File: config.mk
export PLATFORM = ihp-sg13g2
export DESIGN_NAME = syn_lb_byte_bridge_flat
export DESIGN_NICKNAME = d
export VERILOG_FILES = /design/src/rtl/syn_lb_pkg.sv /design/src/rtl/syn_lb_intf.sv /design/src/rtl/syn_lb_byte_bridge.sv /design/src/flat_wrapper.sv
export SDC_FILE = /design/constraint.sdc
export NUM_CORES = 1
export LEC_CHECK = 0
export ABC_AREA = 1
export BUFFER_PORTS_ARGS = -buffer_cell sg13g2_buf_2
export CORE_UTILIZATION = 45
export CTS_CLUSTER_DIAMETER = 120
export DETAILED_ROUTE_END_ITERATION = 6
export GPL_TIMING_DRIVEN = 1
export PLACE_DENSITY = 0.77
export SETUP_SLACK_MARGIN = 0.5
export SYNTH_ARGS = -nofsm -noshare
export SYNTH_HDL_FRONTEND = slang
export SYNTH_SLANG_ARGS = --single-unit
File: constraint.sdc
create_clock -name clk_ir -period 7.56 [get_ports clk_ir]
set_clock_uncertainty 0.2 [all_clocks]
set_input_delay 1.512 -clock clk_ir [delete_from_list [all_inputs] [get_ports clk_ir]]
set_output_delay 1.512 -clock clk_ir [all_outputs]
set_load 0.1 [all_outputs]
File: src/rtl/syn_lb_pkg.sv
`default_nettype none
// ============================================================================
// Module      : syn_lb_pkg
// Description : Shared opcodes, status codes and FSM encoding for the
//               byte-stream to local-bus bridge.
// Revision    : 1.0 - initial release
// ============================================================================
package syn_lb_pkg;

    localparam logic [7:0] C_OP_WRITE     = 8'h01;
    localparam logic [7:0] C_OP_READ      = 8'h02;

    localparam logic [7:0] C_STAT_OK      = 8'hA5;
    localparam logic [7:0] C_STAT_BAD_OP  = 8'hE1;
    localparam logic [7:0] C_STAT_TIMEOUT = 8'hEE;

    typedef enum logic [2:0] {
        ST_IDLE      = 3'd0,
        ST_GET_ADDR  = 3'd1,
        ST_GET_DATA  = 3'd2,
        ST_ISSUE     = 3'd3,
        ST_WAIT_RSP  = 3'd4,
        ST_SEND_STAT = 3'd5,
        ST_SEND_DATA = 3'd6
    } lb_state_e;

    function automatic logic is_known_opcode(input logic [7:0] op);
        return (op == C_OP_WRITE) || (op == C_OP_READ);
    endfunction

endpackage
`default_nettype wire

File: src/rtl/syn_lb_intf.sv
`default_nettype none
// ============================================================================
// Module      : syn_lb_intf
// Description : Local-bus interface; the master issues one-cycle rd_en/wr_en
//               strobes and the slave answers with rd_valid/wr_valid.
// Revision    : 1.0 - initial release
// ============================================================================
interface syn_lb_intf #(
    parameter int DATA_W = 32,
    parameter int ADDR_W = 8
);
    logic              rd_en;
    logic              wr_en;
    logic [ADDR_W-1:0] addr;
    logic [DATA_W-1:0] wr_data;
    logic              wr_valid;
    logic              rd_valid;
    logic [DATA_W-1:0] rd_data;

    modport master (
        output rd_en, wr_en, addr, wr_data,
        input  wr_valid, rd_valid, rd_data
    );

    modport slave (
        input  rd_en, wr_en, addr, wr_data,
        output wr_valid, rd_valid, rd_data
    );
endinterface
`default_nettype wire

File: src/rtl/syn_lb_byte_bridge.sv
`default_nettype none
// ============================================================================
// Module      : syn_lb_byte_bridge
// Description : Decodes opcode/address/data byte frames into single local-bus
//               accesses and returns a status byte plus read data.
//               Optional SYN_LB_BRIDGE_TIMEOUT_EN aborts unanswered accesses.
// Revision    : 1.0 - initial release
// ============================================================================
module syn_lb_byte_bridge
    import syn_lb_pkg::*;
#(
    parameter int DATA_W         = 32,
    parameter int ADDR_W         = 8,
    parameter int TIMEOUT_CYCLES = 255
) (
    input  logic       clk_ir,
    input  logic       rst_ih,
    input  logic       rx_valid_i,
    input  logic [7:0] rx_data_i,
    output logic       rx_ready_o,
    output logic       tx_valid_o,
    output logic [7:0] tx_data_o,
    input  logic       tx_ready_i,
    syn_lb_intf.master lb_intf
);

    localparam int C_BYTES = DATA_W / 8;
    localparam int C_CNT_W = $clog2(C_BYTES) + 1;

    if ((DATA_W < 8) || ((DATA_W % 8) != 0)) begin : g_bad_data_w
        $error("syn_lb_byte_bridge: DATA_W must be a positive multiple of 8");
    end
    if ((ADDR_W < 1) || (ADDR_W > 8)) begin : g_bad_addr_w
        $error("syn_lb_byte_bridge: ADDR_W must be in 1..8");
    end
    if (TIMEOUT_CYCLES < 1) begin : g_bad_timeout
        $error("syn_lb_byte_bridge: TIMEOUT_CYCLES must be at least 1");
    end

    lb_state_e           r_state;
    lb_state_e           w_state_nxt;
    logic                r_alive;
    logic                r_is_write;
    logic [ADDR_W-1:0]   r_addr_sh;
    logic [DATA_W-1:0]   r_wdata_sh;
    logic [ADDR_W-1:0]   r_addr;
    logic [DATA_W-1:0]   r_wdata;
    logic [DATA_W-1:0]   r_rdata;
    logic [7:0]          r_status;
    logic [C_CNT_W-1:0]  r_cnt;

    logic                w_rx_ready;
    logic                w_tx_valid;
    logic [7:0]          w_tx_data;
    logic                w_rx_fire;
    logic                w_tx_fire;
    logic                w_rsp;
    logic                w_last_byte;
    logic                w_tmo_hit;
    logic [DATA_W-1:0]   w_wdata_shift;

    assign w_rx_fire     = rx_valid_i & w_rx_ready;
    assign w_tx_fire     = w_tx_valid & tx_ready_i;
    assign w_rsp         = r_is_write ? lb_intf.wr_valid : lb_intf.rd_valid;
    assign w_last_byte   = (r_cnt == C_CNT_W'(C_BYTES - 1));
    assign w_wdata_shift = DATA_W'({r_wdata_sh, rx_data_i});

`ifdef SYN_LB_BRIDGE_TIMEOUT_EN
    localparam int C_TMO_W = $clog2(TIMEOUT_CYCLES + 1);

    logic [C_TMO_W-1:0] r_tmo;

    // Counts WAIT_RSP cycles; fires on the last allowed cycle without a response.
    always_ff @(posedge clk_ir or posedge rst_ih) begin
        if (rst_ih) begin
            r_tmo <= '0;
        end else if (r_state == ST_WAIT_RSP) begin
            r_tmo <= r_tmo + C_TMO_W'(1);
        end else begin
            r_tmo <= '0;
        end
    end

    assign w_tmo_hit = (r_state == ST_WAIT_RSP) && (r_tmo == C_TMO_W'(TIMEOUT_CYCLES - 1));
`else
    assign w_tmo_hit = 1'b0;
`endif

    always_comb begin
        w_state_nxt = r_state;
        w_rx_ready  = 1'b0;
        w_tx_valid  = 1'b0;
        w_tx_data   = 8'h00;
        case (r_state)
            ST_IDLE: begin
                w_rx_ready = r_alive;
                if (w_rx_fire) begin
                    w_state_nxt = is_known_opcode(rx_data_i) ? ST_GET_ADDR : ST_SEND_STAT;
                end
            end
            ST_GET_ADDR: begin
                w_rx_ready = 1'b1;
                if (w_rx_fire) begin
                    w_state_nxt = r_is_write ? ST_GET_DATA : ST_ISSUE;
                end
            end
            ST_GET_DATA: begin
                w_rx_ready = 1'b1;
                if (w_rx_fire && w_last_byte) begin
                    w_state_nxt = ST_ISSUE;
                end
            end
            ST_ISSUE: begin
                w_state_nxt = w_rsp ? ST_SEND_STAT : ST_WAIT_RSP;
            end
            ST_WAIT_RSP: begin
                if (w_rsp || w_tmo_hit) begin
                    w_state_nxt = ST_SEND_STAT;
                end
            end
            ST_SEND_STAT: begin
                w_tx_valid = 1'b1;
                w_tx_data  = r_status;
                if (w_tx_fire) begin
                    w_state_nxt = (!r_is_write && (r_status == C_STAT_OK)) ? ST_SEND_DATA : ST_IDLE;
                end
            end
            ST_SEND_DATA: begin
                w_tx_valid = 1'b1;
                w_tx_data  = r_rdata[DATA_W-1 -: 8];
                if (w_tx_fire && w_last_byte) begin
                    w_state_nxt = ST_IDLE;
                end
            end
            default: begin
                w_state_nxt = ST_IDLE;
            end
        endcase
    end

    always_ff @(posedge clk_ir or posedge rst_ih) begin
        if (rst_ih) begin
            r_state    <= ST_IDLE;
            r_alive    <= 1'b0;
            r_is_write <= 1'b0;
            r_addr_sh  <= '0;
            r_wdata_sh <= '0;
            r_addr     <= '0;
            r_wdata    <= '0;
            r_rdata    <= '0;
            r_status   <= 8'h00;
            r_cnt      <= '0;
        end else begin
            r_state <= w_state_nxt;
            r_alive <= 1'b1;
            case (r_state)
                ST_IDLE: begin
                    if (w_rx_fire) begin
                        r_is_write <= (rx_data_i == C_OP_WRITE);
                        r_status   <= C_STAT_BAD_OP;
                    end
                end
                ST_GET_ADDR: begin
                    // Writes stage the address so the bus keeps the previous access stable.
                    if (w_rx_fire) begin
                        r_cnt <= '0;
                        if (r_is_write) begin
                            r_addr_sh <= rx_data_i[ADDR_W-1:0];
                        end else begin
                            r_addr <= rx_data_i[ADDR_W-1:0];
                        end
                    end
                end
                ST_GET_DATA: begin
                    if (w_rx_fire) begin
                        r_wdata_sh <= w_wdata_shift;
                        r_cnt      <= r_cnt + C_CNT_W'(1);
                        if (w_last_byte) begin
                            r_wdata <= w_wdata_shift;
                            r_addr  <= r_addr_sh;
                        end
                    end
                end
                ST_ISSUE, ST_WAIT_RSP: begin
                    if (w_rsp) begin
                        r_status <= C_STAT_OK;
                        if (!r_is_write) begin
                            r_rdata <= lb_intf.rd_data;
                        end
                    end else if (w_tmo_hit) begin
                        r_status <= C_STAT_TIMEOUT;
                    end
                end
                ST_SEND_STAT: begin
                    if (w_tx_fire) begin
                        r_cnt <= '0;
                    end
                end
                ST_SEND_DATA: begin
                    if (w_tx_fire) begin
                        r_rdata <= r_rdata << 8;
                        r_cnt   <= r_cnt + C_CNT_W'(1);
                    end
                end
                default: begin
                end
            endcase
        end
    end

    assign rx_ready_o      = w_rx_ready;
    assign tx_valid_o      = w_tx_valid;
    assign tx_data_o       = w_tx_data;
    assign lb_intf.wr_en   = (r_state == ST_ISSUE) &&  r_is_write;
    assign lb_intf.rd_en   = (r_state == ST_ISSUE) && !r_is_write;
    assign lb_intf.addr    = r_addr;
    assign lb_intf.wr_data = r_wdata;

endmodule
`default_nettype wire

File: src/flat_wrapper.sv
// flat-port wrapper written by rule: the top's interface ports become plain ports
module syn_lb_byte_bridge_flat import syn_lb_pkg::*;
#(
    parameter int DATA_W         = 32,
    parameter int ADDR_W         = 8,
    parameter int TIMEOUT_CYCLES = 255
)
  (clk_ir, rst_ih, rx_valid_i, rx_data_i, rx_ready_o, tx_valid_o, tx_data_o, tx_ready_i, lb_intf_rd_en, lb_intf_wr_en, lb_intf_addr, lb_intf_wr_data, lb_intf_wr_valid, lb_intf_rd_valid, lb_intf_rd_data);
  syn_lb_intf #(.DATA_W(DATA_W), .ADDR_W(ADDR_W)) lb_intf_i ();
  input  logic clk_ir;
  input  logic rst_ih;
  input  logic rx_valid_i;
  input  logic [7:0] rx_data_i;
  output logic rx_ready_o;
  output logic tx_valid_o;
  output logic [7:0] tx_data_o;
  input  logic tx_ready_i;
  output wire logic [$bits(lb_intf_i.rd_en)-1:0] lb_intf_rd_en;
  output wire logic [$bits(lb_intf_i.wr_en)-1:0] lb_intf_wr_en;
  output wire logic [$bits(lb_intf_i.addr)-1:0] lb_intf_addr;
  output wire logic [$bits(lb_intf_i.wr_data)-1:0] lb_intf_wr_data;
  input wire logic [$bits(lb_intf_i.wr_valid)-1:0] lb_intf_wr_valid;
  input wire logic [$bits(lb_intf_i.rd_valid)-1:0] lb_intf_rd_valid;
  input wire logic [$bits(lb_intf_i.rd_data)-1:0] lb_intf_rd_data;
  assign lb_intf_rd_en = lb_intf_i.rd_en;
  assign lb_intf_wr_en = lb_intf_i.wr_en;
  assign lb_intf_addr = lb_intf_i.addr;
  assign lb_intf_wr_data = lb_intf_i.wr_data;
  assign lb_intf_i.wr_valid = lb_intf_wr_valid;
  assign lb_intf_i.rd_valid = lb_intf_rd_valid;
  assign lb_intf_i.rd_data = lb_intf_rd_data;
  syn_lb_byte_bridge #(.DATA_W(DATA_W), .ADDR_W(ADDR_W), .TIMEOUT_CYCLES(TIMEOUT_CYCLES)) u_core (.clk_ir(clk_ir), .rst_ih(rst_ih), .rx_valid_i(rx_valid_i), .rx_data_i(rx_data_i), .rx_ready_o(rx_ready_o), .tx_valid_o(tx_valid_o), .tx_data_o(tx_data_o), .tx_ready_i(tx_ready_i), .lb_intf(lb_intf_i));
endmodule
==> metrics.txt, run 1 <==
Main synth FF type dfrbpq_1; reg-to-reg startpoint u_core.r_state[1]; synth top area cells dfrbpq_1 58%, o21ai_1 13%, nand2_1 12%; final period utilization 43.3%; worst setup margin 4.29 ns; Yosys reg bits 115; Rel. slew slack 85.1%; final setup fails 0; CTS tree built; Peak VDD IR 0.00378 V; number of clock sinks 115; Synth top area share 58.4%; post-route cell area 0.0121 mm²; post-route ant nets 0; HP Start u_core.lb_intf.wr_data[27]; reg2reg path depth 12; Die H 181 µm; critical path data arrival time 1.56 ns; sequential area share after synthesis 58.4%; Ant. Diodes 0; PortBufs 97; initial antenna violation count 0; sw power 765 µW; Root Driver buf_8; Initial Util 46.0%; DR iter-0 viols 293; Post-CTS Setup Inserts 0; max-fanout violation count 1; status complete, but fails checks; Final Instance Count excl. Fillers 793; Core Area 0.0210 mm²; Layout Area Growth over Synthesis 25.2%; wire length per cell 23.4 µm; crit path max fanout 7; Clock Latency Late Sink 0.36 ns; Synth area leader dfrbpq_1; n_taps 0; Hold Path Stages 2; Cell Area, Synth 0.00965 mm²; Yosys warning count 1; gr usage total 7.65%; total wire length 18.5 mm; element type at the critical path start register; final max-slew violation count 0; clock share of power 32.7%; Gate power share 23.1%; Worst-Margin Slew 0.374 ns; CTS clk-pin slew, worst paths 0.02 ns; Post-Syn Nets 654; failing checks fanout limit; grt total ovfl 0; dpl hpwl 14.0 mm; fmax 306 MHz; WS Path Type register to output pin; r2r setup slk 5.07 ns; H-tree depth 5; P_int 1.91 mW; DRT Pass-1 Iters 5; residual DRC count 0; maximum number of pins on one net before global-route repair 17; Placed Area 0.0105 mm²; share of post-route cells with drive strength above 1 19.4%; Pleak 645 nW; post-synthesis cell count 608; CTS Hold Bufs 0; first-pass GRT wire length 29.1 mm; routability cong. 0.497; final hold vios 0; Setup TNS 0 ns; Resized Gates After CTS 0; Setup crit end kind output pin; # nets final 828; total die area 0.0329 mm²; Top Ports 98; Mean Syn Cell Area 15.9 µm²; Placed Cells 731; CTS buffer count 49; CP Data Required Time 5.85 ns; Worst Hold End u_core.lb_intf.wr_data[27]; pre-CTS setup slack 4.27 ns; r2r endpoint u_core.r_rdata[27]; RSZ-0062 raised after global routing no; Vias per Instance 5.66; HP Class register to register; min Tclk post-route 3.27 ns; part of the power in registers 44.2%; Max Cap Viol 0; vias in the first global route 4467; via count 4491; Site Rows 38; Pwr per Cell Area 222 mW/mm²; clk buf depth 3; Chip Width 181 µm; Netlist cell types 24; Sw Ratio 28.6%
-- critical path, cell delays in order (launching register included) --
cell	delay [ns]
dfrbpq_1	0.20
buf_1	0.17
nand3_1	0.19
nor2_1	0.17
inv_1	0.11
o21ai_1	0.09
buf_2	0.26
-- cell usage after synthesis, types with 2 or more instances --
library cell and n:
a21oi_1 13, buf_1 5, buf_2 14, buf_4 10
buf_8 7, dfrbpq_1 115, inv_1 76, inv_2 2
nand2_1 166, nand2b_1 3, nand3_1 17, nor2_1 27
nor2_2 2, nor2b_1 5, nor3_1 3, o21ai_1 135
-- power by group through the flow --
stage	clock, mW	combinational (mW)	sequential (mW)
after floorplan	0	0.316	1.37
after global placement	0	0.597	1.18
after detailed placement	0	0.614	1.19
after CTS	0.883	0.622	1.19
after global routing	0.917	0.673	1.20
final	0.875	0.618	1.18
-- stage by stage --
stage | util [%] | power, mW | hold WS, ns
2_1_floorplan | - | 1.68 | 0.0661
3_3_place_gp | 50.1 | 1.78 | 0.0714
3_5_place_dp | 50.1 | 1.81 | 0.0782
4_1_cts | 57.6 | 2.69 | 0.0857
6_report | 57.6 | 2.68 | 0.0843
5_1_grt | 57.6 | 2.79 | 0.0936
-- flip-flops by register name (all words and copies together), names as in the netlist --
name / flops
u_core.lb_intf.addr: 8
u_core.lb_intf.wr_data: 32
u_core.r_addr_sh: 8
u_core.r_alive: 1
u_core.r_cnt: 3
u_core.r_is_write: 1
u_core.r_rdata: 32
u_core.r_state: 3
u_core.r_status: 3
u_core.r_wdata_sh: 24
-- layout make-up --
class,instances,area (µm²)
Multi-Input combinational cell,377,3090
Sequential cell,115,5630
Fill cell,1096,8880
Timing Repair Buffer,159,1330
Clock inverter,13,70.8
Tie cell,1,7.26
Clock buffer,49,1500
Inverter,79,439
-- layer usage --
metal | routed length [µm] | track usage, %
Metal5 | 0 | 0
Metal4 | 702 | 0.0547
Metal3 | 7320 | 11.0
Metal2 | 10500 | 20.7
-- cells by family after synthesis --
family,synth area share (%)
AOI/OAI and AO/OA,14.2
and+or+nand+nor,17.9
buffers and inverters,9.46
other,0.0752
DFF,58.4
-- cell usage in the layout, fill, tap and decap left out, types with 13 or more instances in the layout --
cell,synthesis,final
nand2_1,166,166
o21ai_1,135,135
dfrbpq_1,115,115
buf_2,14,97
inv_1,76,89
buf_1,5,62
buf_8,7,33
nor2_1,27,27
nand3_1,17,17
buf_16,0,16
a21oi_1,13,13
-- worst max-delay path by stage --
| stage | start | to | slack (ns) | depth (start not counted) |
|---|---|---|---|---|
| finish | u_core.r_state[2] | tx_data_o[7] | 4.29 | 6 |
| global route | u_core.r_state[2] | tx_data_o[0] | 4.11 | 6 |
| CTS | u_core.r_state[2] | tx_data_o[0] | 4.27 | 6 |
| detailed placement | rst_ih | u_core.lb_intf.addr[7] | 4.27 | 8 |
| global placement | rst_ih | u_core.lb_intf.addr[7] | 4.34 | 8 |
| floorplan | rst_ih | u_core.lb_intf.addr[0] | 3.67 | 1 |
(Power assumes the default switching activity.)
==> run 2: changes to the inputs <==
--- a/config.mk
+++ b/config.mk
@@ -11,7 +11,7 @@
 export CTS_CLUSTER_DIAMETER = 120
 export DETAILED_ROUTE_END_ITERATION = 6
 export GPL_TIMING_DRIVEN = 1
-export PLACE_DENSITY = 0.77
+export PLACE_DENSITY = 0.79
 export SETUP_SLACK_MARGIN = 0.5
 export SYNTH_ARGS = -nofsm -noshare
 export SYNTH_HDL_FRONTEND = slang
==> constraint.sdc (replaced) <==
create_clock -name clk_ir -period 2.7 [get_ports clk_ir]
set_clock_uncertainty 0.2 [all_clocks]
set_input_delay 0.54 -clock clk_ir [delete_from_list [all_inputs] [get_ports clk_ir]]
set_output_delay 0.54 -clock clk_ir [all_outputs]
set_load 0.1 [all_outputs]
==> metrics.txt, run 2 (synthesis gave the netlist of run 1 again) <==
Sw Ratio 28.7%; final period utilization 79.2%; post-route cell area 0.0122 mm²; routability cong. 0.493; Worst-Margin Slew 0.340 ns; max-fanout violation count 1; CP max stage cell buf_4; CP Data Required Time 1.96 ns; Layout Area Growth over Synthesis 26.4%; Placed Area 0.0105 mm²; Setup TNS 0 ns; element type at the critical path start register; Final Instance Count excl. Fillers 796; min Tclk post-route 2.14 ns; Gate power share 23.4%; share of post-route cells with drive strength above 1 20.6%; initial antenna violation count 0; number of clock sinks 115; final hold vios 0; Chip Width 181 µm; # nets final 831; HP Class register to register; Setup crit end kind output pin; critical path data arrival time 1.40 ns; Rel. slew slack 86.4%; CTS clk-pin slew, worst paths 0.03 ns; Peak VDD IR 0.0253 V; CP cell instances buf_2, nand3_1, buf_2, nor2_2, inv_1, o21ai_1, buf_4; status complete, but fails checks; Critical Path Max Stage Delay 0.21 ns; grt total ovfl 0; WS Path Type register to output pin; Ant. Diodes 0; maximum number of pins on one net before global-route repair 17; H-tree depth 5; Placed Cells 730; Core Area 0.0210 mm²; clk buf depth 3; Pwr per Cell Area 619 mW/mm²; Site Rows 38; clock share of power 32.5%; Initial Util 46.0%; Die H 181 µm; most frequent CP cell buf_2; Top Ports 98; worst setup margin 0.562 ns; fmax 468 MHz; final max-slew violation count 0; part of the power in registers 44.1%; CTS buffer count 49; Crit. Startpoint u_core.r_state[2]; DRT Pass-1 Iters 4; Clock Latency Late Sink 0.36 ns; CTS tree built; final setup fails 0; DR iter-0 viols 322; RSZ-0062 raised after global routing yes; post-route ant nets 0; Vias per Instance 5.76; sw power 2.17 mW; failing checks fanout limit; most common cell after layout, fill and taps aside nand2_1; total wire length 19.4 mm; Root Driver buf_8; PortBufs 97; residual DRC count 0; gr usage total 7.95%; P_int 5.38 mW; commonest cells after routing, fill and taps aside 166 x nand2_1, 135 x o21ai_1, 115 x dfrbpq_1; Pleak 644 nW; vias in the first global route 4612; reg-to-reg startpoint u_core.r_state[0]; # fillers 1086; crit path max fanout 8; HP Start u_core.r_wdata_sh[6]; first-pass GRT wire length 30.2 mm; wire length per cell 24.4 µm; dpl hpwl 14.2 mm; Max Cap Viol 0; n_taps 0; CTS Hold Bufs 0; pre-CTS setup slack 0.748 ns; Post-Route Utilization 58.2%; total die area 0.0329 mm²; via count 4581
==> run 2: area by class of cell <==
type | instances | area (µm²) | area share [%]
Multi-Input combinational cell | 377 | 3100 | 25.5
Timing Repair Buffer | 162 | 1440 | 11.8
Clock buffer | 49 | 1500 | 12.3
Sequential cell | 115 | 5630 | 46.2
Tie cell | 1 | 7.26 | 0.0595
Inverter | 79 | 441 | 3.61
Clock inverter | 13 | 70.8 | 0.580
==> run 2: per-layer routing <==
metal,track usage (%),routed length [µm]
Metal2,21.8,11000
Metal4,0,546
Metal3,11.3,7800
Metal5,0,0
==> run 2: power groups by stage <==
stage | sequential [mW] | clock [mW] | combinational, mW
CTS | 3.33 | 2.47 | 1.75
floorplan | 3.81 | 0 | 0.886
global route | 3.37 | 2.56 | 1.92
finish | 3.32 | 2.45 | 1.77
global placement | 3.32 | 0 | 1.68
detailed placement | 3.34 | 0 | 1.72
==> run 2: per-stage QoR <==
step / hold WS, ns / total power [mW]
2_1_floorplan: 0.0661 / 4.70
3_3_place_gp: 0.0713 / 4.99
3_5_place_dp: 0.0773 / 5.06
4_1_cts: 0.0847 / 7.55
5_1_grt: 0.0950 / 7.85
6_report: 0.0875 / 7.55
==> run 2: path summary, 6_finish.rpt <==
kind	end	slack, ns	cells after the start
max in group asynchronous	u_core.r_wdata_sh[13]	1.32	5
min in group asynchronous	u_core.r_rdata[29]	0.27	2
worst min register to register	u_core.r_wdata_sh[14]	0.09	2
worst max-delay path	tx_data_o[5]	0.56	7
worst max register to register	u_core.r_rdata[27]	0.84	10
worst min-delay path	u_core.r_wdata_sh[14]	0.09	2
==> run 2: critical path, delay by kind of cell, from the launching register on <==
| family | cells | cell delay [ns] |
|---|---|---|
| buffers and inverters | 4 | 0.55 |
| AOI/OAI and AO/OA | 1 | 0.08 |
| DFF | 1 | 0.20 |
| and+or+nand+nor | 2 | 0.20 |
==> run 2: what timing repair did <==
action / 4_1_cts / 5_1_grt
setup buffers: 2 / 2
gates cloned: 0 / 0
pin swaps: 1 / 2
setup endpoints to repair: 6 / 10
resized for setup: 9 / 7
==> run 3: changes to the inputs <==
==> constraint.sdc (replaced) <==
create_clock -name clk_ir -period 1.9 [get_ports clk_ir]
set_clock_uncertainty 0.2 [all_clocks]
set_input_delay 0.38 -clock clk_ir [delete_from_list [all_inputs] [get_ports clk_ir]]
set_output_delay 0.38 -clock clk_ir [all_outputs]
set_load 0.1 [all_outputs]
==> metrics.txt, run 3 (synthesis gave the netlist of run 1 again) <==
Die H 181 µm; share of post-route cells with drive strength above 1 30.3%; total wire length 21.7 mm; dpl hpwl 13.8 mm; via count 5084; Pleak 600 nW; first-pass GRT wire length 32.1 mm; Setup crit end kind output pin; element type at the critical path start register; WS Path Type register to output pin; Post-Route Utilization 65.4%; vias in the first global route 4861; post-route ant nets 0; Critical Path Max Stage Delay 0.20 ns; total die area 0.0329 mm²; FF+latch area 0.00564 mm²; initial antenna violation count 0; # nets final 887; Top Ports 98; residual DRC count 0; number of clock sinks 115; Placed Area 0.0106 mm²; failing checks fanout limit; CTS tree built; maximum number of pins on one net before global-route repair 17; n_taps 0; final period utilization 93.7%; Initial Util 46.0%; DRT Pass-1 Iters 5; most frequent CP cell buf_2; Clock Latency Late Sink 0.37 ns; status complete, but fails checks; DR iter-0 viols 429; Rel. slew slack 89.4%; wire length per cell 25.4 µm; min Tclk post-route 1.78 ns; Vias per Instance 5.97; fmax 562 MHz; clk buf depth 3; CP max stage cell dfrbpq_2; Max Cap Viol 0; CP cell instances buf_2, inv_2, nand3_1, buf_2, nor2_2, buf_8; Layout Area Growth over Synthesis 42.1%; gr usage total 8.38%; critical path data arrival time 1.20 ns; HP Class primary input to register; Pwr per Cell Area 815 mW/mm²; H-tree depth 5; Chip Width 181 µm; max-fanout violation count 1; Worst-Margin Slew 0.266 ns; CP Data Required Time 1.32 ns; CTS clk-pin slew, worst paths 0.02 ns; final setup fails 0; Root Driver buf_8; CTS buffer count 49; RSZ-0062 raised after global routing yes; # fillers 917; area of the multi-input gates 0.00324 mm²; commonest cells after routing, fill and taps aside 140 x nand2_1, 135 x o21ai_1, 112 x dfrbpq_1; Site Rows 38; Peak VDD IR 0.0284 V; post-route cell area 0.0137 mm²; most common cell after layout, fill and taps aside nand2_1; Ant. Diodes 0; grt total ovfl 0; final hold vios 0; Setup TNS 0 ns; crit path max fanout 7; Core Area 0.0210 mm²; PortBufs 97; final max-slew violation count 0; routability cong. 0.480
run 3: cell types whose count changed in the layout (fill, tap and decap cells not counted), sizes merged:
| cell | change |
|---|---|
| buf | +44 |
| dlygate4sd3 | +12 |
run 3: worst paths after layout:
check                           slack (ns)                          to  cells past startpoint            startpoint
max in group asynchronous             0.95       u_core.r_wdata_sh[11]                      4                rst_ih
worst min-delay path                 0.005           u_core.r_rdata[2]                      3    lb_intf_rd_data[2]
min in group asynchronous             0.04  u_core.lb_intf.wr_data[14]                      2                rst_ih
worst min register to register        0.08       u_core.r_wdata_sh[14]                      2  u_core.r_wdata_sh[6]
worst max register to register        0.35        u_core.r_wdata_sh[1]                     14     u_core.r_state[1]
worst max-delay path                  0.12               lb_intf_rd_en                      6     u_core.r_state[2]
run 3: cell type report:
cell class | instances | area share, %
sequential | 115 | 41.1
multi-input combinational | 377 | 23.6
timing repair buffer | 218 | 20.4
clock buffer | 49 | 11.0
inverter | 79 | 3.35
clock inverter | 13 | 0.516
tie | 1 | 0.0529
run 3: stage by stage:
step | hold slack [ns] | cells | total power, mW | setup WS, ns
finish | 0.00509 | 852 | 11.2 | 0.120
global route | -0.00857 | 852 | 11.6 | 0.0250
CTS | 0.00475 | 841 | 10.9 | 0.150
detailed placement | 0.0800 | 742 | 7.19 | 0.194
global placement | 0.0740 | 742 | 7.12 | 0.286
floorplan | 0.0661 | 608 | 6.69 | -0.0691
run 3: layer usage:
metal	global-route usage [%]	vias to the layer above	routed length [µm]	share of wire [%]
Metal4	0.0957	10	1530	7.0
Metal1	-	2503	-	-
Metal3	11.4	243	8060	37
Metal5	0	-	19	0.088
Metal2	23.5	2328	12100	56
run 3: power by group:
group	switching (mW)	internal, mW
Sequential	0.254	4.50
Combinational	2.00	0.942
Clock	0.976	2.51
Total	3.23	7.95
run 3: what timing repair did:
item | 4_1_cts | 5_1_grt
pin swaps | 13 | 26
endpoints found under the setup margin | 122 | 138
setup buffers | 25 | 11
resized for setup | 81 | 102
hold buffers | 12 | 0
hold endpoints to repair | 12 | 0
run 3: worst max-delay path: cells and delay by family (launching register included):
kind / cells / cell delay, ns
flip-flops: 1 / 0.20
AND/OR/NAND/NOR: 2 / 0.20
buffers and inverters: 4 / 0.43
